<file path="src/rtl/mem_port_arbiter.sv">
// rtl/mem_port_arbiter.sv - fetch/data arbiter for a shared single-port memory bus
//
// Purpose: shares one single-port memory bus between instruction fetch and the
// memory-access stage. Each grant drives a registered mem_req/ack transfer.
// Completion returns a one-cycle *_valid pulse with the read data. A transfer that
// waits too long for mem_ack is aborted and flagged on err.
//
// Ports:
//   clk, rst                     clock (rising edge), asynchronous active-high reset
//   if_req/if_addr               fetch read request and address
//   if_rdata/if_valid/if_stall   fetch response data, completion pulse, hold line
//   dm_req/dm_we/dm_addr         data request, store flag, address
//   dm_wdata/dm_be               store data and byte enables
//   dm_rdata/dm_valid/dm_stall   data response data, completion pulse, hold line
//   flush                        redirect: kills an in-flight or newly offered fetch
//   mem_req/mem_we/mem_addr      memory bus request, write strobe, address
//   mem_wdata/mem_be             memory bus write data and byte enables
//   mem_ack/mem_rdata            memory bus completion and read data
//   err                          one-cycle pulse on a timeout abort

module mem_port_arbiter #(
  parameter int ADDR_W         = 32,
  parameter int DATA_W         = 32,
  parameter int TIMEOUT_CYCLES = 255,
  parameter int FAIR_LIMIT     = 4
) (
  input  logic                clk,
  input  logic                rst,
  input  logic                if_req,
  input  logic [ADDR_W-1:0]   if_addr,
  output logic [DATA_W-1:0]   if_rdata,
  output logic                if_valid,
  output logic                if_stall,
  input  logic                dm_req,
  input  logic                dm_we,
  input  logic [ADDR_W-1:0]   dm_addr,
  input  logic [DATA_W-1:0]   dm_wdata,
  input  logic [DATA_W/8-1:0] dm_be,
  output logic [DATA_W-1:0]   dm_rdata,
  output logic                dm_valid,
  output logic                dm_stall,
  input  logic                flush,
  output logic                mem_req,
  output logic                mem_we,
  output logic [ADDR_W-1:0]   mem_addr,
  output logic [DATA_W-1:0]   mem_wdata,
  output logic [DATA_W/8-1:0] mem_be,
  input  logic                mem_ack,
  input  logic [DATA_W-1:0]   mem_rdata,
  output logic                err
);

  localparam int FAIR_W = $clog2(FAIR_LIMIT + 1);

  typedef enum logic [1:0] {IDLE, IF_BUSY, DM_BUSY} state_t;

  state_t            state;
  logic [FAIR_W-1:0] fairCnt;
  logic [7:0]        waitCnt;
  logic              kill;

  logic fairHit;
  logic grantIf;
  logic grantDm;
  logic finish;

  // Data normally wins. Fetch wins once data has taken FAIR_LIMIT grants in a row
  // while fetch waited. A flush blocks fetch grants because that fetch would be dead.
  always_comb begin
    fairHit = (fairCnt == FAIR_W'(FAIR_LIMIT));
    grantIf = 1'b0;
    grantDm = 1'b0;
    if (state == IDLE) begin
      grantIf = if_req & ~flush & (~dm_req | fairHit);
      grantDm = dm_req & ~grantIf;
    end
    // Ack takes priority; otherwise abort on the last allowed wait cycle, so
    // mem_req is seen high for exactly TIMEOUT_CYCLES cycles.
    finish = mem_ack | (waitCnt == 8'(TIMEOUT_CYCLES - 1));
  end

  assign if_stall = if_req & ~if_valid;
  assign dm_stall = dm_req & ~dm_valid;

  always_ff @(posedge clk or posedge rst) begin
    if (rst) begin
      state     <= IDLE;
      fairCnt   <= '0;
      waitCnt   <= '0;
      kill      <= 1'b0;
      if_rdata  <= '0;
      if_valid  <= 1'b0;
      dm_rdata  <= '0;
      dm_valid  <= 1'b0;
      mem_req   <= 1'b0;
      mem_we    <= 1'b0;
      mem_addr  <= '0;
      mem_wdata <= '0;
      mem_be    <= '0;
      err       <= 1'b0;
    end else begin
      if_valid <= 1'b0;
      dm_valid <= 1'b0;
      err      <= 1'b0;

      if (!if_req || grantIf) begin
        fairCnt <= '0;
      end else if (grantDm && !fairHit) begin
        fairCnt <= fairCnt + FAIR_W'(1);
      end

      case (state)
        IDLE: begin
          kill    <= 1'b0;
          waitCnt <= '0;
          if (grantIf) begin
            state     <= IF_BUSY;
            mem_req   <= 1'b1;
            mem_we    <= 1'b0;
            mem_addr  <= if_addr;
            mem_wdata <= '0;
            mem_be    <= '1;
          end else if (grantDm) begin
            state     <= DM_BUSY;
            mem_req   <= 1'b1;
            mem_we    <= dm_we;
            mem_addr  <= dm_addr;
            mem_wdata <= dm_we ? dm_wdata : '0;
            mem_be    <= dm_we ? dm_be : '1;
          end
        end

        IF_BUSY, DM_BUSY: begin
          if (state == IF_BUSY && flush) begin
            kill <= 1'b1;
          end
          if (finish) begin
            mem_req <= 1'b0;
            state   <= IDLE;
            kill    <= 1'b0;
            err     <= ~mem_ack;
            if (state == IF_BUSY) begin
              // A flush arriving in the completion cycle kills the fetch as well.
              if (!(kill || flush)) begin
                if_valid <= 1'b1;
                if_rdata <= mem_ack ? mem_rdata : '0;
              end
            end else begin
              dm_valid <= 1'b1;
              dm_rdata <= (mem_ack && !mem_we) ? mem_rdata : '0;
            end
          end else begin
            waitCnt <= waitCnt + 8'd1;
          end
        end

        default: state <= IDLE;
      endcase
    end
  end

endmodule
</file>
<file path="config.mk">
export PLATFORM = ihp-sg13g2
export DESIGN_NAME = mem_port_arbiter
export DESIGN_NICKNAME = d
export VERILOG_FILES = /design/src/rtl/mem_port_arbiter.sv
export SDC_FILE = /design/constraint.sdc
export NUM_CORES = 1
export LEC_CHECK = 0
export ABC_AREA = 1
export CORE_MARGIN = 24
export CORE_UTILIZATION = 45
export CTS_BUF_LIST = sg13g2_buf_8
export DETAILED_ROUTE_END_ITERATION = 7
export DONT_BUFFER_PORTS = 1
export GPL_TIMING_DRIVEN = 1
export HOLD_SLACK_MARGIN = 0.03
export PLACE_DENSITY = 0.67
export SLEW_MARGIN = 5
export SYNTH_ARGS = -nofsm -noshare
export SYNTH_HDL_FRONTEND = slang
export SYNTH_SLANG_ARGS = --single-unit
</file>
<file path="constraint.sdc">
create_clock -name clk -period 9.1 [get_ports clk]
set_clock_uncertainty 0.15 [all_clocks]
set_input_delay 0.91 -clock clk [delete_from_list [all_inputs] [get_ports clk]]
set_output_delay 0.91 -clock clk [all_outputs]
set_load 0.02 [all_outputs]
</file>
# ---- Yosys cells after proc, flatten, opt, wreduce, memory -nomap -nowiden
# Cells that the tools add are included.
dict set report totals {
  register_bits 151
  input_bits 139
  word_cells 97
}
dict set report classes {
  add_sub_neg 2
  eq_ne 8
  mux 38
  bitwise_logic 15
  reduce_logical 20
}
# op n
set op_table {}
lappend op_table {{two-way mux 32 bit} 7}
lappend op_table {{two-way mux 1 bit} 18}
lappend op_table {{case mux 8 bit (2 select lines)} 1}
lappend op_table {{two-way mux 4 bit} 3}
lappend op_table {{adder 8 x 1 -> 8 bit (second input constant)} 1}
lappend op_table {{== test 8 bit (second input constant)} 1}
lappend op_table {{two-way mux 8 bit} 1}
lappend op_table {{inverter 1 bit} 8}
lappend op_table {{AND reduction 2 bit} 4}
lappend op_table {{two-way mux 2 bit} 3}
lappend op_table {{two-way mux 3 bit} 2}
lappend op_table {{!= test 3 bit (second input constant)} 2}
lappend op_table {{AND reduction 3 bit} 2}
lappend op_table {{nonzero test 2 bit} 3}
lappend op_table {{bitwise AND 1 bit} 5}
lappend op_table {{!= test 2 bit (second input constant)} 2}
lappend op_table {{case mux 1 bit (2 select lines)} 2}
lappend op_table {{case mux 2 bit (2 select lines)} 1}
lappend op_table {{AND reduction 4 bit} 1}
lappend op_table {{adder 3 x 1 -> 3 bit (second input constant)} 1}
lappend op_table {{== test 3 bit (second input constant)} 1}
lappend op_table {{logical AND 1 bit} 3}
lappend op_table {{zero test 1 bit} 3}
lappend op_table {{== test 2 x 1 -> 1 bit (second input constant)} 1}
lappend op_table {{other kinds (5)} 7}

# ---- Depth between registers and ports, before layout
# Gate-level depths: netlist (run 1).
dict set report logic_depth {
  depth_word 9
  depth_mapped 10
  mapped_depth_nobuf 8
}

# ---- Least setup slack after synthesis (run 1)
# No wires, ideal clock.
dict set report synth_path {
  path_type {input-to-output}
  start {input dm_req}
  end {output dm_stall}
  arrival_ns 1.093
  setup_slack_ns 6.947
  cell_stages 2
  path_buffers 0
  cell_sequence {inv_1 -> nor2_1}
}
dict set report synth_via {
  elab_chain_cells 1
}
# item line_no
set synth_lines {}
lappend synth_lines {{start: declaration} 34} ;# input logic dm_req,
lappend synth_lines {{bitwise AND 1 bit} 83} ;# assign dm_stall = dm_req & ~dm_valid;
lappend synth_lines {{end: declaration} 41} ;# output logic dm_stall,
# No other way between the ends.

# ---- Final worst setup path (run 1)
# Ends and elaborated chain as after synthesis.

==> summary.md, run 1 <==
| Metric | Value |
|---|---|
| Final setup TNS | 0 ns |
| Pwr/cell area | 173 nW/um^2 |
| CTS clock-pin slew for the worst setup and hold paths | 0.03 ns |
| Initial core utilization | 46.0% |
| Clock Tree Buf Depth | 3 |
| Final-layout fill cell count | 1522 |
| # DRC | 0 |
| PortBufs | 0 |
| Worst path max stage delay | 0.20 ns |
| CP delay by family, top | simple AND/OR/NAND/NOR gates |
| # rows | 43 |
| Final GP Congestion | 0.623 |
| Die W | 214 microns |
| Sequential area share after synthesis | 59.5% |
| Drt initial violations | 317 |
| CTS Buf Count | 49 |
| Final hold vios | 0 |
| Status | finished, violations left |
| Post-route minimum period | 2.20 ns |
| Worst R2R Start | waitCnt[4]$_DFFE_PP0P_ |
| PostCTS Resize Cnt | 0 |
| Total gr overflow | 0 |
| Hold path endpoint | waitCnt[7]$_DFFE_PP0P_ |
| P_leak | 914 nW |
| First-pass DRT Iterations | 4 |
| Syn avg cell area | 16.7 sq um |
| Hold path cells | 2 |
| Routed WL | 29.7 mm |
| Setup WS post-layout | 6.90 ns |
| Violated checks | fanout limit |
| Vias/cell | 6.52 |
| Largest net degree at the start of global routing | 67 |
| Footprint of the multi-input gates | 3880 sq um |
| Synth-to-Final Area Change | 9.45% |
| Tap Cells | 0 |
| Critical path arrival | 1.14 ns |
| Die area | 45900 sq um |
| Die H | 214 microns |
| Register bit total from synthesis | 151 |
| Startpoint type of the worst setup path | input port |
| CTS H-tree lvls | 5 |
| Vias in the first global route | 5549 |
| Worst-margin pin slew | 0.306 ns |
| CP bufs+invs | 1 |
| Commonest non-fill, non-tap cell in the layout | o21ai_1 |
| First-pass GRT wire length | 42.8 mm |
| Pre-CTS setup slack | 6.62 ns |
| TritonCTS clock tree | done |
| Period utilization | 24.2% |
| Area after DPL | 12400 sq um |
| DR vias | 5435 |
| Slew Viols, Final | 0 |
| Core ar. | 27000 sq um |
| HP Start | waitCnt[7]$_DFFE_PP0P_ |
| Power, Total | 2.35 mW |
| I/O pin count | 278 |
| F_max | 0.454 GHz |
| RSZ-0062 raised after global routing | false |
| Endpoint kind of the worst setup timing path | output port |
| Slew margin rel. | 87.8% |
| Max Cap Viol | 0 |
| Syn Nets | 882 |
| FF+latch area | 7400 sq um |
| Setup violators final | 0 |
| Crit-path cells | inv_1 -> nor2_1 |
| Max-fanout violation count | 1 |
| Most frequent cells in the layout | 167 x o21ai_1, 156 x nand2_1, 151 x dfrbpq_1 |
| Post-CTS setup buffers | 0 |
| Final core occ | 50.4% |
| GRT Total Usage | 8.44% |
| Share of cells above drive strength 1 | 7.68% |
| Reg2Reg Depth | 12 |
| Wire per inst | 35.7 microns |
| CP required | 8.04 ns |
| Net count, final | 965 |
| Min-delay worst type | reg2reg |
| Final instance area | 13600 sq um |
| Sink Count | 151 |
| Worst R2R End | if_rdata[11]$_DFFE_PP0P_ |
| Unique cell type count in the Yosys netlist | 26 |
| CTS root buffer | buf_8 |
| Critical path's slowest cell | nor2_1 |
| Worst ir drop on vdd | 1240 uV |
| Yosys warnings | 1 |
| Post-Syn Area | 12400 sq um |
| Detailed Place HPWL | 24.1 mm |
| Worst-skew pair later-pin latency | 0.30 ns |
| Antenna violations before repair | 0 |
| Post-route ant nets | 0 |
| Synth Instances | 743 |
| Diodes inserted | 0 |
| Reg2reg setup slack | 7.19 ns |
| Crit Path Category | in2out |
| CP max FO | 4 |
| Hold_buf cts | 0 |
-- cell usage after synthesis (all sizes together) --
library cell | instances | area share, %
xnor2 | 1 | 0.12
and2 | 1 | 0.073
xor2 | 1 | 0.12
nand4 | 35 | 3.1
a21oi | 42 | 3.1
nor3 | 9 | 0.72
a21o | 1 | 0.10
o21ai | 167 | 12
nand2 | 161 | 9.6
inv | 90 | 4.1
nor2 | 16 | 0.99
buf | 52 | 5.2
nand2b | 1 | 0.073
nor2b | 2 | 0.18
dfrbpq | 151 | 60
nand3 | 13 | 0.95
-- cells by family (layout without fill, tap and decap cells) --
group                  count (synthesis)  after routing  synth area share [%]
flip-flops                           151            151                  59.5
buffers and inverters                142            232                  9.23
AND/OR/NAND/NOR                      238            238                  15.6
AO/OA/AOI/OAI                        210            210                  15.4
XOR/XNOR                               2              2                 0.234
-- layer usage --
layer	track usage, %	wire [microns]	vias to the layer above
Metal2	17.7	13100	2551
Metal5	0	56	-
Metal3	15.9	15600	132
Metal1	-	-	2740
Metal4	0.369	907	12
-- final cells by class --
cell class              instances  area share (%)
flip-flops and latches        151            54.4
multi-input cells             450            28.5
clock buffers                  49            8.50
repair buffers                 84            4.48
inverters                      90            3.72
clock inverters                 9           0.360
-- where the power goes --
| part | switching [mW] | internal [mW] | total, mW |
|---|---|---|---|
| Sequential | 0.263 | 1.22 | 1.49 |
| Combinational | 0.166 | 0.0899 | 0.256 |
| Clock | 0.207 | 0.396 | 0.604 |
| Total | 0.636 | 1.71 | 2.35 |
-- worst reg2reg max path, stage by stage, from the launching register on --
cell and delay, ns:
dfrbpq_1 0.23, nand3_1 0.14, nor2_2 0.08, nand2_2 0.10, nand2_2 0.08, nand2_2 0.12, buf_1 0.13, buf_1 0.12
buf_1 0.14, buf_1 0.14, buf_1 0.13, buf_1 0.13, o21ai_1 0.10
-- flip-flops by register name, summed over array words and instances, names as in the netlist, 2 cells and up --
register	cells
mem_be	4
waitCnt	8
mem_wdata	32
if_rdata	32
mem_addr	32
state	2
dm_rdata	32
fairCnt	3
-- how the worst max path moves through the flow --
| stage | from | end | slack [ns] | depth (start not counted) |
|---|---|---|---|---|
| 6_report | dm_req | dm_stall | 6.90 | 2 |
| 3_5_place_dp | rst | if_rdata[17]$_DFFE_PP0P_ | 6.62 | 6 |
| 3_3_place_gp | rst | dm_rdata[9]$_DFFE_PP0P_ | 6.69 | 6 |
| 5_1_grt | mem_ack | if_rdata[14]$_DFFE_PP0P_ | 6.78 | 11 |
| 2_1_floorplan | rst | dm_rdata[0]$_DFFE_PP0P_ | 5.26 | 1 |
| 4_1_cts | dm_req | dm_stall | 6.87 | 2 |
-- through the flow --
stage / hold slack, ns / instances
final: 0.162 / 833
after global routing: 0.182 / 833
after CTS: 0.165 / 833
after detailed placement: 0.158 / 775
after global placement: 0.141 / 775
after floorplan: 0.122 / 743
No activity file was read; power rests on OpenSTA's default activity.
==> run 2, diff against run 1 <==
--- a/config.mk
+++ b/config.mk
@@ -13,7 +13,7 @@
 export DONT_BUFFER_PORTS = 1
 export GPL_TIMING_DRIVEN = 1
 export HOLD_SLACK_MARGIN = 0.03
-export PLACE_DENSITY = 0.67
+export PLACE_DENSITY = 0.7
 export SLEW_MARGIN = 5
 export SYNTH_ARGS = -nofsm -noshare
 export SYNTH_HDL_FRONTEND = slang
==> constraint.sdc (replaced) <==
create_clock -name clk -period 1.89 [get_ports clk]
set_clock_uncertainty 0.15 [all_clocks]
set_input_delay 0.189 -clock clk [delete_from_list [all_inputs] [get_ports clk]]
set_output_delay 0.189 -clock clk [all_outputs]
set_load 0.02 [all_outputs]
==> run 2 against run 1 <==
  * Non-clock buffer count increased by 187
  * Final area increased by 22%
  * The run still ends with fanout limit unresolved
  * Sequential power grew to 4.8 times the previous value
  * Final cell count rose by 22%
  * Clock power rose to 4.8 times the previous value
  * Global-route usage grew 1.5 points
  * Combinational power increased to 7.3 times the previous value
  * Setup slack worse by 6.8 ns
  * Via count rose by 19%
  * First-iteration DRC count grew 38%
==> summary.md, run 2 (synthesis results as in run 1) <==
| Metric | Value |
|---|---|
| I/O pin count | 278 (unchanged) |
| Critical path arrival | 1.84 ns (+0.70 ns) |
| Crit Path Category | reg2reg |
| Violated checks | fanout limit |
| Post-Place Cells | 779 (+0.52%) |
| Final hold vios | 0 (unchanged) |
| TritonCTS clock tree | done |
| Die H | 214 microns (unchanged) |
| CTS H-tree lvls | 5 (unchanged) |
| Worst path max stage delay | 0.40 ns (+0.20 ns) |
| Slew Viols, Final | 0 (unchanged) |
| # rows | 43 (unchanged) |
| Initial core utilization | 46.0% (unchanged) |
| Final setup TNS | 0 ns (unchanged) |
| Core ar. | 27000 sq um (unchanged) |
| P_leak | 810 nW (-11%) |
| Post-Layout Cell Count | 1020 (+22%) |
| Startpoint type of the worst setup path | register |
| CP delay by family, top | buffers and inverters |
| Metal3 Wirelength | 16.9 mm (+8.2%) |
| Share of cells above drive strength 1 | 7.75% (+0.062 points) |
| Post-CTS setup buffers | 0 (unchanged) |
| Net count, final | 1152 (+19%) |
| Final GP Congestion | 0.622 (about the same) |
| Worst ir drop on vdd | 9100 uV (+640%) |
| Max-fanout violation count | 1 (unchanged) |
| Synth-to-Final Area Change | 33.6% |
| CTS Buf Count | 49 (unchanged) |
| DR vias | 6461 (+19%) |
| Period utilization | 95.4% |
| Detailed Place HPWL | 23.5 mm (-2.3%) |
| Post-route minimum period | 1.80 ns |
| Wire per inst | 34.7 microns (-2.6%) |
| Die area | 45900 sq um (unchanged) |
| PortBufs | 0 (unchanged) |
| Max Cap Viol | 0 (unchanged) |
| RSZ-0062 raised after global routing | false |
| CTS root buffer | buf_8 |
| Worst-margin pin slew | 0.347 ns (+0.0409 ns) |
| GRT Total Usage | 9.99% (+1.5 points) |
| Largest net degree at the start of global routing | 39 (-42%) |
| Status | finished, violations left |
| CP bufs+invs | 4 (+3) |
| Sink Count | 151 (unchanged) |
| Die W | 214 microns (unchanged) |
| CP required | 1.93 ns (-6.11 ns) |
| Metal4 routed WL | 1.77 mm (+95%) |
| First-pass GRT wire length | 50.6 mm (+18%) |
| Min-delay worst type | in2reg |
| F_max | 0.555 GHz |
| Critical path's slowest cell | dlygate4sd3_1 |
| Antenna violations before repair | 0 (unchanged) |
| Crit-path most repeated cell | buf_1 |
| CP max FO | 8 (+4) |
| Drt initial violations | 438 (+38%) |
| Vias in the first global route | 6418 (+16%) |
| Slew margin rel. | 86.2% (-1.6 points) |
| Tap Cells | 0 (unchanged) |
| CTS clock-pin slew for the worst setup and hold paths | 0.03 ns (about the same) |
| First-pass DRT Iterations | 5 (+1) |
| Endpoint kind of the worst setup timing path | register |
| Commonest non-fill, non-tap cell in the layout | dlygate4sd3_1 |
| Diodes inserted | 0 (unchanged) |
| # DRC | 0 (unchanged) |
| Worst-skew pair later-pin latency | 0.30 ns (about the same) |
| Crit-path cells | nor2_2 -> buf_1 -> buf_1 -> buf_1 -> a21oi_1 -> o21ai_1 -> dlygate4sd3_1 |
| Setup violators final | 0 (unchanged) |
| Post-route ant nets | 0 (unchanged) |
| Routed WL | 35.4 mm (+19%) |
| Most frequent cells in the layout | 178 x dlygate4sd3_1, 167 x o21ai_1, 156 x nand2_1 |
| Vias/cell | 6.33 (-2.9%) |
| Pwr/cell area | 720 nW/um^2 (+320%) |
| WL Metal2 | 16.7 mm (+28%) |
| Clock Tree Buf Depth | 3 (unchanged) |
| Total gr overflow | 0 (unchanged) |
run 2: metrics by stage:
stage          hold WS (ns)  area [sq um]  utilization (%)  worst slack (ns)  total power, mW
2_1_floorplan         0.122         12400                -            0.0305             7.86
3_3_place_gp          0.135         12400             46.1             0.386             8.39
3_5_place_dp          0.138         12400             46.1             0.384             8.43
4_1_cts              -0.140         16400             60.7            0.0193             11.8
5_1_grt              0.0816         16600             61.5            0.0147             12.4
6_report             0.0730         16600             61.5            0.0869             12.0
run 2: per-layer routing:
metal,vias up,global-route usage [%],share of wire [%]
Metal1,3122,-,-
Metal4,0,0.641,5.0
Metal3,265,16.6,48
Metal5,-,0,0
Metal2,3074,23.5,47
run 2: worst min-delay path: cells and delay by family:
family | cells | cell delay, ns
AND/OR/NAND/NOR | 3 | 0.16
AO/OA/AOI/OAI | 1 | 0.06
buffers and inverters | 1 | 0.09
run 2: worst paths after layout:
check / from / to / slack [ns] / cells past startpoint
max in group asynchronous: rst / if_rdata[17]$_DFFE_PP0P_ / 0.69 / 4
setup reg to reg: state[0]$_DFFE_PP0P_ / mem_addr[0]$_DFFE_PP0P_ / 0.09 / 7
setup / recovery: state[0]$_DFFE_PP0P_ / mem_addr[0]$_DFFE_PP0P_ / 0.09 / 7
hold reg to reg: waitCnt[7]$_DFFE_PP0P_ / waitCnt[7]$_DFFE_PP0P_ / 0.16 / 2
hold / removal: if_req / state[0]$_DFFE_PP0P_ / 0.07 / 5
min in group asynchronous: rst / mem_wdata[5]$_DFFE_PP0P_ / 0.33 / 2
run 2: power breakdown:
| part | internal [mW] | switching (mW) |
|---|---|---|
| registers | 5.89 | 1.28 |
| clock network | 1.91 | 1.01 |
| logic | 0.922 | 0.944 |
run 2: cell type report:
type	instances	area, sq um
Fill cell	1226	10400
Clock inverter	9	49.0
Timing Repair Buffer	271	3610
Sequential cell	151	7400
Clock buffer	49	1160
Inverter	90	508
Multi-Input combinational cell	450	3890
run 2: what timing repair did:
item / CTS / global route
setup endpoints to repair: 0 / 24
resized for setup: 0 / 7
hold endpoints to repair: 140 / 6
hold buffers: 168 / 10
